**src/rtl/board_pkg.sv**
```systemverilog
// Shared constants, arbiter state type and address helper for the game-board RAM.
package board_pkg;

  localparam logic [31:0] BOARD_BASE  = 32'h0000_1000;
  localparam int unsigned BOARD_CELLS = 100;
  localparam int unsigned BOARD_IDX_W = 7;
  localparam logic [31:0] BOARD_END   = BOARD_BASE + 32'(4 * BOARD_CELLS);

  typedef enum logic [0:0] {ARB_IDLE, ARB_CLEAR} arb_state_t;

  // Word index to byte address inside the board window.
  function automatic logic [31:0] idx2addr(input logic [BOARD_IDX_W-1:0] idx);
    return ({25'b0, idx} << 2) + BOARD_BASE;
  endfunction

endpackage

```
**src/rtl/board_clear_seq.sv**
```systemverilog
// Board clear sequencer: start/busy/done handshake and the word sweep counter.
module board_clear_seq
  import board_pkg::*;
(
  input  logic                   clk,
  input  logic                   rst,
  input  logic                   start,
  output logic                   busy,
  output logic                   done,
  output logic [BOARD_IDX_W-1:0] cnt
);

  localparam logic [BOARD_IDX_W-1:0] LAST_IDX = BOARD_IDX_W'(BOARD_CELLS - 1);

  arb_state_t             state_q, state_d;
  logic [BOARD_IDX_W-1:0] cnt_q, cnt_d;
  logic                   done_q, done_d;

  always_ff @(posedge clk or posedge rst) begin
    if (rst) begin
      state_q <= ARB_IDLE;
      cnt_q   <= '0;
      done_q  <= 1'b0;
    end else begin
      state_q <= state_d;
      cnt_q   <= cnt_d;
      done_q  <= done_d;
    end
  end

  // start is ignored once the sweep is running
  always_comb begin
    state_d = state_q;
    cnt_d   = cnt_q;
    done_d  = 1'b0;
    case (state_q)
      ARB_IDLE: begin
        if (start) begin
          state_d = ARB_CLEAR;
          cnt_d   = '0;
        end
      end
      ARB_CLEAR: begin
        if (cnt_q == LAST_IDX) begin
          state_d = ARB_IDLE;
          cnt_d   = '0;
          done_d  = 1'b1;
        end else begin
          cnt_d = cnt_q + BOARD_IDX_W'(1);
        end
      end
      default: begin
        state_d = ARB_IDLE;
        cnt_d   = '0;
      end
    endcase
  end

  assign busy = (state_q == ARB_CLEAR);
  assign done = done_q;
  assign cnt  = cnt_q;

endmodule

```
**src/rtl/board_mem_arbiter.sv**
```systemverilog
// Single-port arbiter in front of the board RAM: CPU, video scanner and clear engine.
module board_mem_arbiter
  import board_pkg::*;
#(
  parameter int unsigned VID_MAX_WAIT = 8
) (
  input  logic                   clk,
  input  logic                   rst,
  input  logic                   cpu_we,
  input  logic                   cpu_re,
  input  logic [31:0]            cpu_addr,
  input  logic [31:0]            cpu_wdata,
  output logic [31:0]            cpu_rdata,
  output logic                   cpu_stall,
  input  logic                   vid_req,
  input  logic [BOARD_IDX_W-1:0] vid_index,
  output logic                   vid_gnt,
  output logic                   vid_rvalid,
  output logic [31:0]            vid_rdata,
  input  logic                   clr_start,
  output logic                   clr_busy,
  output logic                   clr_done,
  output logic                   ram_we,
  output logic [31:0]            ram_addr,
  output logic [31:0]            ram_wdata,
  input  logic [31:0]            ram_rdata
);

  localparam int unsigned WAIT_W = $clog2(VID_MAX_WAIT + 1);
  localparam logic [WAIT_W-1:0] WAIT_MAX = WAIT_W'(VID_MAX_WAIT);

  logic [BOARD_IDX_W-1:0] clr_cnt;
  logic [WAIT_W-1:0]      wait_q, wait_d;
  logic                   cpu_hit;
  logic                   forced;
  logic                   vid_in_range;

  board_clear_seq u_clear (
    .clk   (clk),
    .rst   (rst),
    .start (clr_start),
    .busy  (clr_busy),
    .done  (clr_done),
    .cnt   (clr_cnt)
  );

  assign cpu_hit      = (cpu_we | cpu_re) && (cpu_addr >= BOARD_BASE) && (cpu_addr < BOARD_END);
  assign forced       = (wait_q == WAIT_MAX);
  assign vid_in_range = (vid_index < BOARD_IDX_W'(BOARD_CELLS));
  assign cpu_rdata    = ram_rdata;

  // RAM ownership: clear sweep, then forced video > CPU > video
  always_comb begin
    ram_we    = 1'b0;
    ram_addr  = '0;
    ram_wdata = '0;
    cpu_stall = 1'b0;
    vid_gnt   = 1'b0;
    if (clr_busy) begin
      ram_we    = 1'b1;
      ram_addr  = idx2addr(clr_cnt);
      cpu_stall = cpu_hit;
    end else if (vid_req && (forced || !cpu_hit)) begin
      vid_gnt   = 1'b1;
      ram_addr  = idx2addr(vid_index);
      cpu_stall = cpu_hit;
    end else if (cpu_hit) begin
      ram_we    = cpu_we;
      ram_addr  = cpu_addr;
      ram_wdata = cpu_wdata;
    end
  end

  // Video starvation counter, frozen while the clear sweep owns the RAM
  always_comb begin
    wait_d = wait_q;
    if (!clr_busy) begin
      if (!vid_req || vid_gnt) begin
        wait_d = '0;
      end else if (wait_q != WAIT_MAX) begin
        wait_d = wait_q + WAIT_W'(1);
      end
    end
  end

  always_ff @(posedge clk or posedge rst) begin
    if (rst) begin
      wait_q     <= '0;
      vid_rvalid <= 1'b0;
      vid_rdata  <= '0;
    end else begin
      wait_q     <= wait_d;
      vid_rvalid <= vid_gnt;
      if (vid_gnt) begin
        vid_rdata <= vid_in_range ? ram_rdata : '0;
      end
    end
  end

endmodule

```
**config.mk**
```make
export PLATFORM = asap7
export DESIGN_NAME = board_mem_arbiter
export DESIGN_NICKNAME = d
export VERILOG_FILES = /design/src/rtl/board_pkg.sv /design/src/rtl/board_clear_seq.sv /design/src/rtl/board_mem_arbiter.sv
export SDC_FILE = /design/constraint.sdc
export NUM_CORES = 1
export LEC_CHECK = 0
export BUFFER_PORTS_ARGS = -buffer_cell BUFx2_ASAP7_75t_R
export CELL_PAD_IN_SITES_DETAIL_PLACEMENT = 0
export CELL_PAD_IN_SITES_GLOBAL_PLACEMENT = 1
export CORE_MARGIN = 1
export CORE_UTILIZATION = 32
export CORNER = TC
export DETAILED_ROUTE_END_ITERATION = 10
export HOLD_SLACK_MARGIN = 3.0
export PLACE_DENSITY_LB_ADDON = 0.1
export SKIP_CTS_REPAIR_TIMING = 1
export SYNTH_ARGS = -nofsm -noshare
export SYNTH_HDL_FRONTEND = slang
export SYNTH_SLANG_ARGS = --single-unit
export TNS_END_PERCENT = 5
```
**constraint.sdc**
```tcl
# times in ps, capacitances in fF
create_clock -name clk -period 470 [get_ports clk]
set_input_delay 94 -clock clk [delete_from_list [all_inputs] [get_ports clk]]
set_output_delay 94 -clock clk [all_outputs]
set_load 0.5 [all_outputs]
```
## After elaboration in Yosys (flattened, before gate mapping)

Index checks and enable logic that the tools add are counted.

| word-level totals | value |
|---|---|
| register bits after elaboration | 46 |
| logic and storage cells | 52 |

| operators by class | value |
|---|---|
| add/subtract/negate cells | 4 |
| magnitude comparators | 3 |
| equality and inequality tests | 4 |
| muxes and demuxes | 24 |
| bitwise gates (word level) | 2 |
| reduce and logical (&&, ||, !) cells | 9 |

Operators by type and width:

| operator | count |
|---|---|
| 32-bit 2-to-1 mux | 7 |
| 32-bit by 13-bit >= comparator with 1-bit output (second input constant) | 1 |
| 32-bit by 13-bit < comparator with 1-bit output (second input constant) | 1 |
| 9-bit by 13-bit adder with 14-bit output (second input constant) | 2 |
| 7-bit 2-to-1 mux | 2 |
| 7-bit one-hot mux with 2 select lines | 1 |
| 1-bit 2-to-1 mux | 11 |
| 4-bit 2-to-1 mux | 2 |
| 7-bit by 1-bit adder with 7-bit output (second input constant) | 1 |
| 7-bit == test (second input constant) | 1 |
| 7-bit < comparator (second input constant) | 1 |
| 4-bit by 1-bit adder with 4-bit output (second input constant) | 1 |
| 4-bit == test (second input constant) | 1 |
| 4-bit inequality test (second input constant) | 1 |
| 1-bit logical AND | 3 |
| 1-bit zero test | 2 |
| 1-bit logical OR | 2 |
| 2-bit inequality test (second input constant) | 1 |
| 1-bit one-hot mux with 2 select lines | 1 |
| 2-bit AND reduction | 1 |
| 2-bit nonzero test | 1 |
| 1-bit NOT | 1 |
| 1-bit OR | 1 |

## Depth between registers and ports, before layout

Gate-level depths: netlist (run 1).

| logic depth | value |
|---|---|
| depth in word-level cells | 11 |
| gate-level depth with buffers | 7 |
| gate-level depth less buffers | 5 |

## Modules after synthesis

From an unflattened synthesis (run 1), not the netlist that was laid out.

| unflattened totals | value |
|---|---|
| cell total of the unflattened synthesis | 322 |
| area, all modules | 41.815 sq um |

Modules (own cells, without submodules):

| module | times used | cells an instance | area an instance (sq um) | sequential area each (sq um) |
|---|---|---|---|---|
| board_mem_arbiter | 1 | 269 | 34.584 | 14.026 |
| board_clear_seq | 1 | 53 | 7.232 | 3.412 |

## Worst setup path after synthesis (run 1)

OpenSTA, ideal clock, no wires.

| timing path | value |
|---|---|
| kind | in2out |
| from | input cpu_addr[29] |
| to | output ram_addr[2] |
| arrival | 313.7 ps |
| setup slack | 62.3 ps |
| stages | 6 |
| path buffers | 1 |
| path through | OR4x1 -> OR5x2 -> NOR2x2 -> AND4x2 -> BUFx6f -> AO221x2 |

| between the ends | value |
|---|---|
| longest elaborated chain between the ends | 8 |

Ends and longest elaborated chain:

| element | RTL line | source |
|---|---|---|
| from (decl) | board_mem_arbiter.sv:11 | `input logic [31:0] cpu_addr,` |
| 32-bit by 13-bit >= comparator with 1-bit output | board_mem_arbiter.sv:47 | `assign cpu_hit = (cpu_we \| cpu_re) && (cpu_addr >= BOARD_BASE) && (cpu_addr < BOARD_END);` |
| 1-bit logical AND | board_mem_arbiter.sv:47 |  |
| 1-bit logical AND (*) | board_mem_arbiter.sv:47 |  |
| 1-bit zero test | board_mem_arbiter.sv:63 | `end else if (vid_req && (forced \|\| !cpu_hit)) begin` |
| 1-bit logical OR | board_mem_arbiter.sv:63 |  |
| 1-bit logical AND | board_mem_arbiter.sv:63 |  |
| 32-bit 2-to-1 mux (*) | board_mem_arbiter.sv:63 |  |
| 32-bit 2-to-1 mux (*) | board_mem_arbiter.sv:59 | `if (clr_busy) begin` |
| to (decl) | board_mem_arbiter.sv:24 | `output logic [31:0] ram_addr,` |

Every way passes the cells marked *; elsewhere a longest branch is shown, timed or not.

## Worst setup path in the final report (run 1)

| timing path | value |
|---|---|
| from | input cpu_addr[29] |
| to | output ram_addr[7] |

The elaborated chain is that of the path after synthesis.

==> results of run 1 <==
[cells in the mapped netlist, drive strengths merged]
cell type | number | area [um^2]
AND5 | 2 | 0.233
TIELO | 1 | 0.0437
AO222 | 2 | 0.350
TIEHI | 1 | 0.0437
NAND3 | 2 | 0.321
AO21 | 9 | 0.787
INV | 49 | 2.14
OR2 | 3 | 0.262
AND3 | 4 | 0.350
XNOR2 | 1 | 0.160
OR3 | 5 | 0.437
BUF | 80 | 5.96
OA21 | 37 | 3.78
AND4 | 3 | 0.321
NOR3 | 2 | 0.452
OAI22 | 1 | 0.146
AO221 | 37 | 5.47
DFFASRHQN | 46 | 17.4
AOI21 | 3 | 0.350
OR5 | 3 | 0.365
OR4 | 7 | 0.729
NOR2 | 13 | 1.20
OA211 | 1 | 0.117
NAND2 | 4 | 0.350
OAI21 | 4 | 0.467
AND2 | 37 | 3.24
[layer usage]
layer / global-route usage / vias to the layer above / part of all wire
M1: - / 1538 / -
M2: 0.159 / 2106 / 0.34
M3: 0.131 / 400 / 0.40
M4: 0.0568 / 122 / 0.17
M5: 0.0437 / 2 / 0.088
M6: 0 / 0 / 0
M7: 0 / - / 0
[cell families (layout without fill, tap and decap cells)]
family,count (synthesis),in the layout,share of synthesized area
buf+inv,129,286,0.178
compound gates,94,94,0.252
xor+xnor,1,1,0.00352
other cells,2,68,0.00192
simple gates,85,85,0.181
flops,46,46,0.383
[area by class of cell]
cell class,count,share of cell area
clock buffer,8,0.0153
inverter,49,0.0344
multi-input combinational,180,0.316
sequential,46,0.278
tap,86,0.0399
tie,68,0.0474
timing repair buffer,229,0.269
[how the worst max path moves through the flow]
stage | from | end | slack (ps) | cells past startpoint
global placement | cpu_addr[29] | ram_addr[8] | 14 | 8
CTS | cpu_addr[29] | ram_addr[7] | 11 | 8
global route | cpu_addr[29] | ram_addr[2] | 2 | 8
finish | cpu_addr[29] | ram_addr[7] | 6 | 8
floorplan | cpu_addr[29] | ram_addr[2] | 62 | 6
detailed placement | cpu_addr[29] | ram_addr[7] | 11 | 8
[power breakdown]
part | internal [mW] | leakage (nW) | switching [mW] | total (mW)
combinational | 0.0161 | 48.9 | 0.0143 | 0.0304
sequential | 0.0688 | 7.04 | 0 | 0.0688
clock | 0.0374 | 1.21 | 0.0367 | 0.0740
[per-stage QoR]
stage | cells | total power [mW]
after detailed placement | 658 | 0.101
final | 666 | 0.173
after global placement | 658 | 0.101
after floorplan | 423 | 0.0862
after global routing | 666 | 0.181
after CTS | 666 | 0.176
[worst min-delay path, stage by stage]
cell and delay, ps:
BUFx2 15, INVx1 13, AOI21x1 11
[registers in the layout (all words and copies together) (netlist names)]
signal / cells
wait_q: 4
u_clear.busy: 1
vid_rdata: 32
u_clear.cnt: 7
u_clear.done: 1
vid_rvalid: 1
==> results.txt, run 1 <==
The critical path contains buffers and inverters numbering 3 combined. The placed instances occupy a cell area of 61.8 um^2. The depth of the worst register-to-register path came out at 5. The number of global-route vias before repair came out at 3,981. The number of sinks driven by the clock tree came out at 46.

The critical path data arrival time is 370 ps. The area of the core region came out at 138 um^2. The average wire per standard cell came out at 1.93 um. The number of filler cells placed in the layout is 765. The synthesized netlist occupies a cell area of 45.5 um^2. The first global-routing pass estimated 1930 um of wire. The cell area power density came out at 2760 nW/um^2.

In this run, the number of DRC markers left after iteration 0 of detailed routing was 91. For this run, the register share of the synthesized area comes to 0.383. The slowest stage of the critical path belongs to the cell OR5x2. The max-slew violation count came to 0. Leaving out fill and tap cells, the most frequent cell in the layout is BUFx2. IR analysis of the VDD net gives a maximum drop of 1.56 mV. The instance count along the most critical hold path is 3.

The number of max-cap violations is 0. The final critical path time including I/O delays and setup came out at 464 ps. The final net count is 688. The total number of H-tree levels is 2. Buffers placed on the I/O ports in this run total 220. Static timing analysis puts the maximum clock frequency at 2160 MHz.

The headroom to the max-slew limit came out at 0.309. The via total after detailed routing is 4,168. The required time at the worst-slack endpoint is 376 ps. In the final layout, the multi-input gates occupy 19.9 um^2. For this run, the share of the core covered by cells in the final layout is 0.455. After routing the design area is 62.8 um^2. The total global routing track utilization came out at 0.0779. At the later pin of the worst-skew pair, clock insertion delay measures 58 ps. The top cell types in the final layout, fill and taps aside, are BUFx2 (221), INVx1 (48), DFFASRHQNx1 (46), TIEHIx1 (46). For this run, the number of Yosys warnings is 1. Entering global routing, the biggest net connects 47 pins. The die extent in y came out at 13.9 um. After legalization and detailed placement, the total HPWL measured 1010 um. The global-route congestion overflow total came out at 0. STA classifies the critical path endpoint as an output pin. The endpoint of the worst hold-timing path is u_clear.busy$_DFF_PP0_. The final routed wirelength across all metal layers came out at 1280 um. The endpoint of the lowest-slack register-to-register path is vid_rdata[21]$_DFFE_PP0P_. The sequential cell area is 17.4 um^2. The number of search-and-repair iterations in the first detailed-routing pass came out at 5. Setup violations remaining at the end of the flow were counted as 0. The most repeated library cell on the critical path is BUFx2.

Setup repair after global routing left no endpoint under its margin. The register clock-pin slew on the reported worst setup and hold paths came out at 24 ps. The total M3 wirelength after detailed routing came out at 515 um. The cell count after synthesis came out at 357. The worst hold margin came out at 58.7 ps. Counting along the longest clock path gives a buffer depth of 2. The flow ran to the end, and the final reports show no timing, DRC or antenna violations. The internal reg-to-reg setup slack is 149 ps. The final critical-path share of the clock period came out at 0.986. The analysis attributes to cell leakage a power of 57.2 nW. The worst register-to-register path begins at wait_q[0]$_DFFE_PP0P_.

The share of cells above drive strength 1 came out at 0.567. The diode insertion count for antenna repair came out at 0. The tree is rooted in a BUFx4.

The average footprint of a synthesized cell came out at 0.127 um^2. The worst slack at placement is 11.4 ps. The biggest fanout along the worst timing path is 41. The minimum setup slack in the final design is 6.45 ps. The area growth from synthesis to layout is 38.0%. The number of design rule violations left after detail routing is 0. The worst min-delay path startpoint is clr_start. The critical path is of the primary input to output pin type. The maximum cell stage delay along the critical path is 68 ps. The row count came out at 43. The measured slew at the worst slew-check pin came out at 221 ps. The post-detailed-route via-to-cell ratio came out at 6.26. Traced cell by cell, the critical path runs through BUFx2 > OR4x1 > OR5x2 > NOR2x2 > AND4x2 > BUFx6f > AO221x2 > BUFx2. The min-delay analysis places its worst path in the category primary input to register. The die footprint came out at 194 um^2. TritonCTS built the clock tree. After synthesis the netlist holds a flip-flop and latch count of 46. The routed wire length on M4 is 219 um. The chip width came out at 13.9 um. The number of nets still failing antenna checks after routing came out at 0.

On the critical path the largest part of the delay comes from simple AND/OR/NAND/NOR gates. The M2 wire length is 434 um. The number of distinct library cells after synthesis is 34. In this run, CTS created clock tree buffers numbering 5. The worst clock skew is 2.94 ps.

STA classifies the critical path startpoint as a primary input. The count of endpoints failing hold in the final timing report is 0. Setup total negative slack on the finished layout was measured at 0 ps. The I/O pin total came out at 243. The initial standard-cell utilization of the core is 0.330. The final RePlAce weighted congestion came out at 0.583.
(Power assumes the default switching activity.)
==> run 2, diff against run 1 <==
CTS_CLUSTER_DIAMETER = 15   (was unset)
GPL_TIMING_DRIVEN = 0   (was unset)
==> run 2 against run 1 <==
Effect of this change: non-clock buffer count rose by 72; design area is 8.7% higher; maximum frequency up 0.76%; register-to-register slack improved by 40 ps; sequential power is essentially flat; routed wire length increased by 4.4%; first-iteration DRC count is 25% higher; power grew 6.1%; critical path depth is the same; critical path type unchanged; critical endpoint is now ram_addr[2].
==> results.txt, run 2 (synthesized netlist as in run 1, its figures left out) <==
The flow ran to the end, and the final reports show no timing, DRC or antenna violations. The final routed wirelength across all metal layers came out at 1340 um. The min-delay analysis places its worst path in the category primary input to asynchronous set/reset pin. The post-detailed-route via-to-cell ratio came out at 5.94. Hold is met by 48.2 ps.

The register clock-pin slew on the reported worst setup and hold paths came out at 27 ps. Leaving out fill and tap cells, the most frequent cells in the layout are BUFx2 (295), INVx1 (48), DFFASRHQNx1 (46), TIEHIx1 (46). The iteration-0 DRC count of the detailed router is 114.

The worst path meets setup with 9.94 ps of slack. The worst setup path is captured at an output pin. The area of the core region came out at 138 um^2.

The total number of H-tree levels came out at 2. The number of cells in the finished layout apart from fillers came out at 738. Setup violations remaining at the end of the flow were counted as 0. At the end of the flow the core is filled with cells to 0.495. The placed wire-length estimate after detailed placement came out at 1100 um. Across the run, the number of max-cap violations was 0. The average wire per standard cell came out at 1.82 um. In this run the horizontal extent of the chip is 13.9 um. The initial utilization of the core area, before any placement, comes to 0.330. The cell area power density is 2690 nW/um^2. Across every metal layer, demand over resource in global routing totals 0.0819. The final RePlAce weighted congestion is 0.585. The critical path data arrival time is 366 ps. Leaving out fill and tap cells, the most frequent cell in the layout is BUFx2. The leakage power of the design came out at 64.8 nW. Setup repair after global routing left no endpoint under its margin. CTS saw 46 sinks. The buffer depth of the longest clock path came out at 2. The setup path with the least slack is of type primary input to output pin. The worst slack at placement came out at 8.55 ps. The measured slew at the worst slew-check pin is 98.5 ps. TritonCTS built the clock tree. The die extent in y is 13.9 um. 0 antenna diodes ended up in the layout. For this design the top-level I/O count stands at 243.

The area of all placed cells without fillers came out at 68.3 um^2. In this run the core area contains 43 standard-cell rows. The share of cells above drive strength 1 came out at 0.615. The count of endpoints failing hold in the final timing report came out at 0. The global-route congestion overflow total came out at 0. The max-slew violation count came out at 0.

The fmax is 2170 MHz. The count of buffers from port buffering is 220. The first global-routing pass estimated 2050 um of wire.

The worst IR drop on VDD came out at 1.40 mV. Summing all placed instances gives a cell area of 67.3 um^2. The routed layout has 4,384 vias. STA puts the critical path data required time at 376 ps.

The register with the most flip-flops is vid_rdata. The number of search-and-repair iterations in the first detailed-routing pass came out at 6. The number of filler cells placed in the layout is 790. For this run, the post-layout net count is 760. The final critical path time including I/O delays and setup came out at 460 ps. The number of nets still failing antenna checks after routing came out at 0.

The number of design rule violations left after detail routing is 0. The worst-skew pair later-pin latency is 58 ps. The worst setup path is launched from a primary input.

The maximum number of pins on one net before global-route repair is 29. The total instance count after detailed placement came out at 730. The worst clock skew came out at 4.11 ps. The summed negative setup slack over all endpoints is 0 ps. The total chip power is 184 uW.

The headroom to the max-slew limit came out at 0.692. The relative area change from synthesis to final layout came out at 50.0%. The number of global-route vias before repair is 4,338.

The number of flip-flops under the largest register name is 32. The tree is rooted in a BUFx4. The biggest fanout along the worst timing path is 10. Counting the buffers created by CTS gives 5. Dividing the final minimum period by the clock period gives 0.979.

The die covers 194 um^2.
==> run 2: cell count changes in the layout (fill, tap and decap cells not counted) <==
cell and delta:
BUFx16f +1, BUFx3 -4, INVx3 +1, BUFx10 +1
BUFx2 +74, BUFx8 -1
==> run 2: worst max-delay path: stages <==
cell and delay, ps:
BUFx2 15, OR4x1 37, OR5x2 69, NOR2x2 24, AND4x2 51, BUFx6f 27
AO221x2 29, BUFx2 18
==> run 2: final cells by class <==
type                    count  area (um^2)  area share
inverters                  49         2.16      0.0316
well taps                  86         2.51      0.0367
flip-flops and latches     46         17.4       0.255
multi-input cells         180         19.9       0.291
tie cells                  68         2.97      0.0436
clock inverters             1       0.0729     0.00107
clock buffers               7        0.919      0.0135
repair buffers            221         16.4       0.240
plain buffers              80         5.96      0.0874
==> run 2: power by group <==
group / switching [mW] / leakage (nW) / total, mW / internal (mW)
Clock: 0.0382 / 1.29 / 0.0762 / 0.0380
Combinational: 0.0162 / 56.5 / 0.0390 / 0.0228
Sequential: 0 / 7.04 / 0.0687 / 0.0687
Total: 0.0544 / 64.8 / 0.184 / 0.129
==> run 2: worst paths after layout <==
| path | startpoint | end | slack, ps | depth (start not counted) |
|---|---|---|---|---|
| setup / recovery | cpu_addr[29] | ram_addr[2] | 10 | 8 |
| hold / removal | rst | vid_rdata[0]$_DFFE_PP0P_ | 48 | 2 |
| setup reg to reg | wait_q[0]$_DFFE_PP0P_ | vid_rdata[8]$_DFFE_PP0P_ | 189 | 5 |
| hold reg to reg | u_clear.cnt[6]$_DFFE_PP0P_ | u_clear.cnt[6]$_DFFE_PP0P_ | 65 | 1 |
| max in group asynchronous | rst | vid_rdata[28]$_DFFE_PP0P_ | 345 | 3 |
| min in group clk | clr_start | u_clear.busy$_DFF_PP0_ | 58 | 3 |
==> run 2: per-layer routing <==
layer,share of wire,vias up,wire length (um),track usage
M2,0.33,2211,442,0.158
M6,0,0,0,0
M1,-,1682,-,-
M5,0.084,0,112,0.0422
M4,0.15,125,207,0.0529
M3,0.43,366,578,0.153
M7,0,-,0,0
==> run 3, diff against run 2 <==
PLACE_DENSITY_LB_ADDON = 0.15   (was 0.1)
==> run 3 against run 2 <==
Effect of this change: sequential share of layout area hardly changed; critical endpoint is now ram_addr[8]; largest power group unchanged; first-iteration DRC count rose by 24%; non-clock buffer count unchanged; global-route usage hardly changed; critical path type unchanged; largest cell class unchanged; routed wire length shrank 1.2%; design area is 0.11% lower; highest routed layer unchanged; register-to-register slack got worse by 4 ps.
==> results.txt, run 3 (synthesized netlist as in run 1, its figures left out) <==
The worst IR drop on VDD came out at 1.53 mV. The fmax came out at 2160 MHz. The worst clock skew is 3.74 ps. The critical path data arrival time is 368 ps.

In this run the tightest slew margin relative to its limit is 0.745. The row count came out at 43. The post-detailed-route via-to-cell ratio came out at 5.91. The final critical path time including I/O delays and setup came out at 462 ps. The final RePlAce weighted congestion is 0.555. After the first detailed-routing iteration, the DRC count stood at 141. The final net count came out at 760.

The initial standard-cell utilization of the core came out at 0.330. The share of cells above drive strength 1 is 0.614. The number of nets still failing antenna checks after routing came out at 0. The H-tree generated during clock tree synthesis spans 2 levels. The number of flip-flops under the largest register name came out at 32. The buffer depth of the longest clock path is 2.

The max-slew violation count came out at 0. In the final timing run, aggregate negative setup slack is 0 ps. The depth of the worst register-to-register path came out at 5. The library cells used most frequently in the layout, excluding fill and tap cells, are BUFx2 (295), INVx1 (48), DFFASRHQNx1 (46), TIEHIx1 (46). Of the available clock period, the critical path in the final layout requires 0.984. The flow ran to the end, and the final reports show no timing, DRC or antenna violations.

The global-route congestion overflow total is 0. The area of the core region is 138 um^2. For the pin with the worst max-slew slack, the measured transition is 81.5 ps. The number of max-cap violations is 0. The register clock-pin slew on the reported worst setup and hold paths is 24 ps.

The maximum number of pins on one net before global-route repair is 32. The I/O pin total is 243. Compared with the post-synthesis result, the final layout area differs by 49.9%. The biggest fanout along the worst timing path came out at 10.

The count of cells in the finished layout, fillers not included, comes to 737. Detailed placement finished with a half-perimeter wire length of 1090 um. STA classifies the critical path startpoint as a primary input.

At the end of the flow the core is filled with cells to 0.494. The number of design rule violations left after detail routing came out at 0. TritonCTS built the clock tree. STA classifies the critical path endpoint as an output pin.

The cell area power density is 2660 nW/um^2. The via total after detailed routing came out at 4,357. The total clock buffers created by CTS is 5. Clock latency on the worst-skew pair, taken at its later pin, is 57 ps. The leakage power of the design is 64.8 nW. The area of all placed cells without fillers is 68.2 um^2.

Setup repair after global routing left no endpoint under its margin. The diode insertion count for antenna repair is 0. The total instance count after detailed placement is 730.

For this block, the routed nets add up to 1330 um of wire. The number of sinks driven by the clock tree is 46. The count of endpoints failing hold in the final timing report is 0. The total global routing track utilization came out at 0.0823. The worst setup path is of the primary input to output pin kind. The chip width is 13.9 um. The average wire per standard cell came out at 1.80 um.

The die footprint is 194 um^2. The die is 13.9 um tall. The number of search-and-repair iterations in the first detailed-routing pass is 5. The number of global-route vias before repair came to 4,375.

The placed instance area came out at 67.3 um^2. The min-delay analysis places its worst path in the category primary input to asynchronous set/reset pin. The register with the most flip-flops is vid_rdata. During placement, the flow inserted port buffers numbering 220. The number of filler cells placed in the layout is 794.

The number of setup violations in the final report is 0. The clock root buffer is BUFx4. The wire length of the first global-routing pass came out at 2080 um. The library cell used most frequently in the layout, excluding fill and tap cells, is BUFx2. The required time at the worst-slack endpoint came out at 376 ps.
-- run 3: changes by cell type in the layout (fill, tap and decap cells not counted), sizes merged --
cell,previous run,this run
INV,50,49
-- run 3: path summary, 6_finish.rpt --
kind,from,endpoint,slack [ps]
worst max-delay path,cpu_addr[29],ram_addr[8],8
worst min-delay path,rst,vid_rdata[1]$_DFFE_PP0P_,49
worst max register to register,wait_q[0]$_DFFE_PP0P_,vid_rdata[4]$_DFFE_PP0P_,185
worst min register to register,wait_q[2]$_DFFE_PP0P_,wait_q[2]$_DFFE_PP0P_,67
max in group asynchronous,rst,vid_rdata[28]$_DFFE_PP0P_,351
min in group clk,clr_start,u_clear.busy$_DFF_PP0_,60
-- run 3: where the power goes --
group,internal [mW],total [mW],switching (mW)
logic,0.0228,0.0391,0.0163
registers,0.0687,0.0687,0
clock network,0.0371,0.0738,0.0366
-- run 3: final cells by class --
type                            instances  area (um^2)  share of cell area
Buffer                                 80         5.96              0.0874
Clock buffer                            7        0.919              0.0135
Inverter                               49         2.16              0.0316
Multi-Input combinational cell        180         19.9               0.291
Sequential cell                        46         17.4               0.256
Tap cell                               86         2.51              0.0368
Tie cell                               68         2.97              0.0436
Timing Repair Buffer                  221         16.4               0.240
-- run 3: per-layer routing --
layer  up-vias  routed length [um]  global-route usage  part of all wire
M1        1681                   -                   -                 -
M2        2175                 444               0.162              0.34
M6           0                   0                   0                 0
M4         132                 187              0.0455              0.14
M3         369                 580               0.158              0.44
M5           0                 112              0.0411             0.085
M7           -                   0                   0                 0
-- run 3: metrics by stage --
stage	worst slack, ps	hold slack, ps	total power [mW]
finish	7.68	48.6	0.182
global route	1.07	46.8	0.190
CTS	7.82	47.8	0.183
detailed placement	8.07	67.2	0.110
global placement	9.76	65.4	0.109
floorplan	62.3	62.8	0.0862
-- run 3: critical path: stages --
cell and delay [ps]:
BUFx2 15, OR4x1 36, OR5x2 69, NOR2x2 24, AND4x2 53, BUFx6f 27, AO221x2 29, BUFx2 18
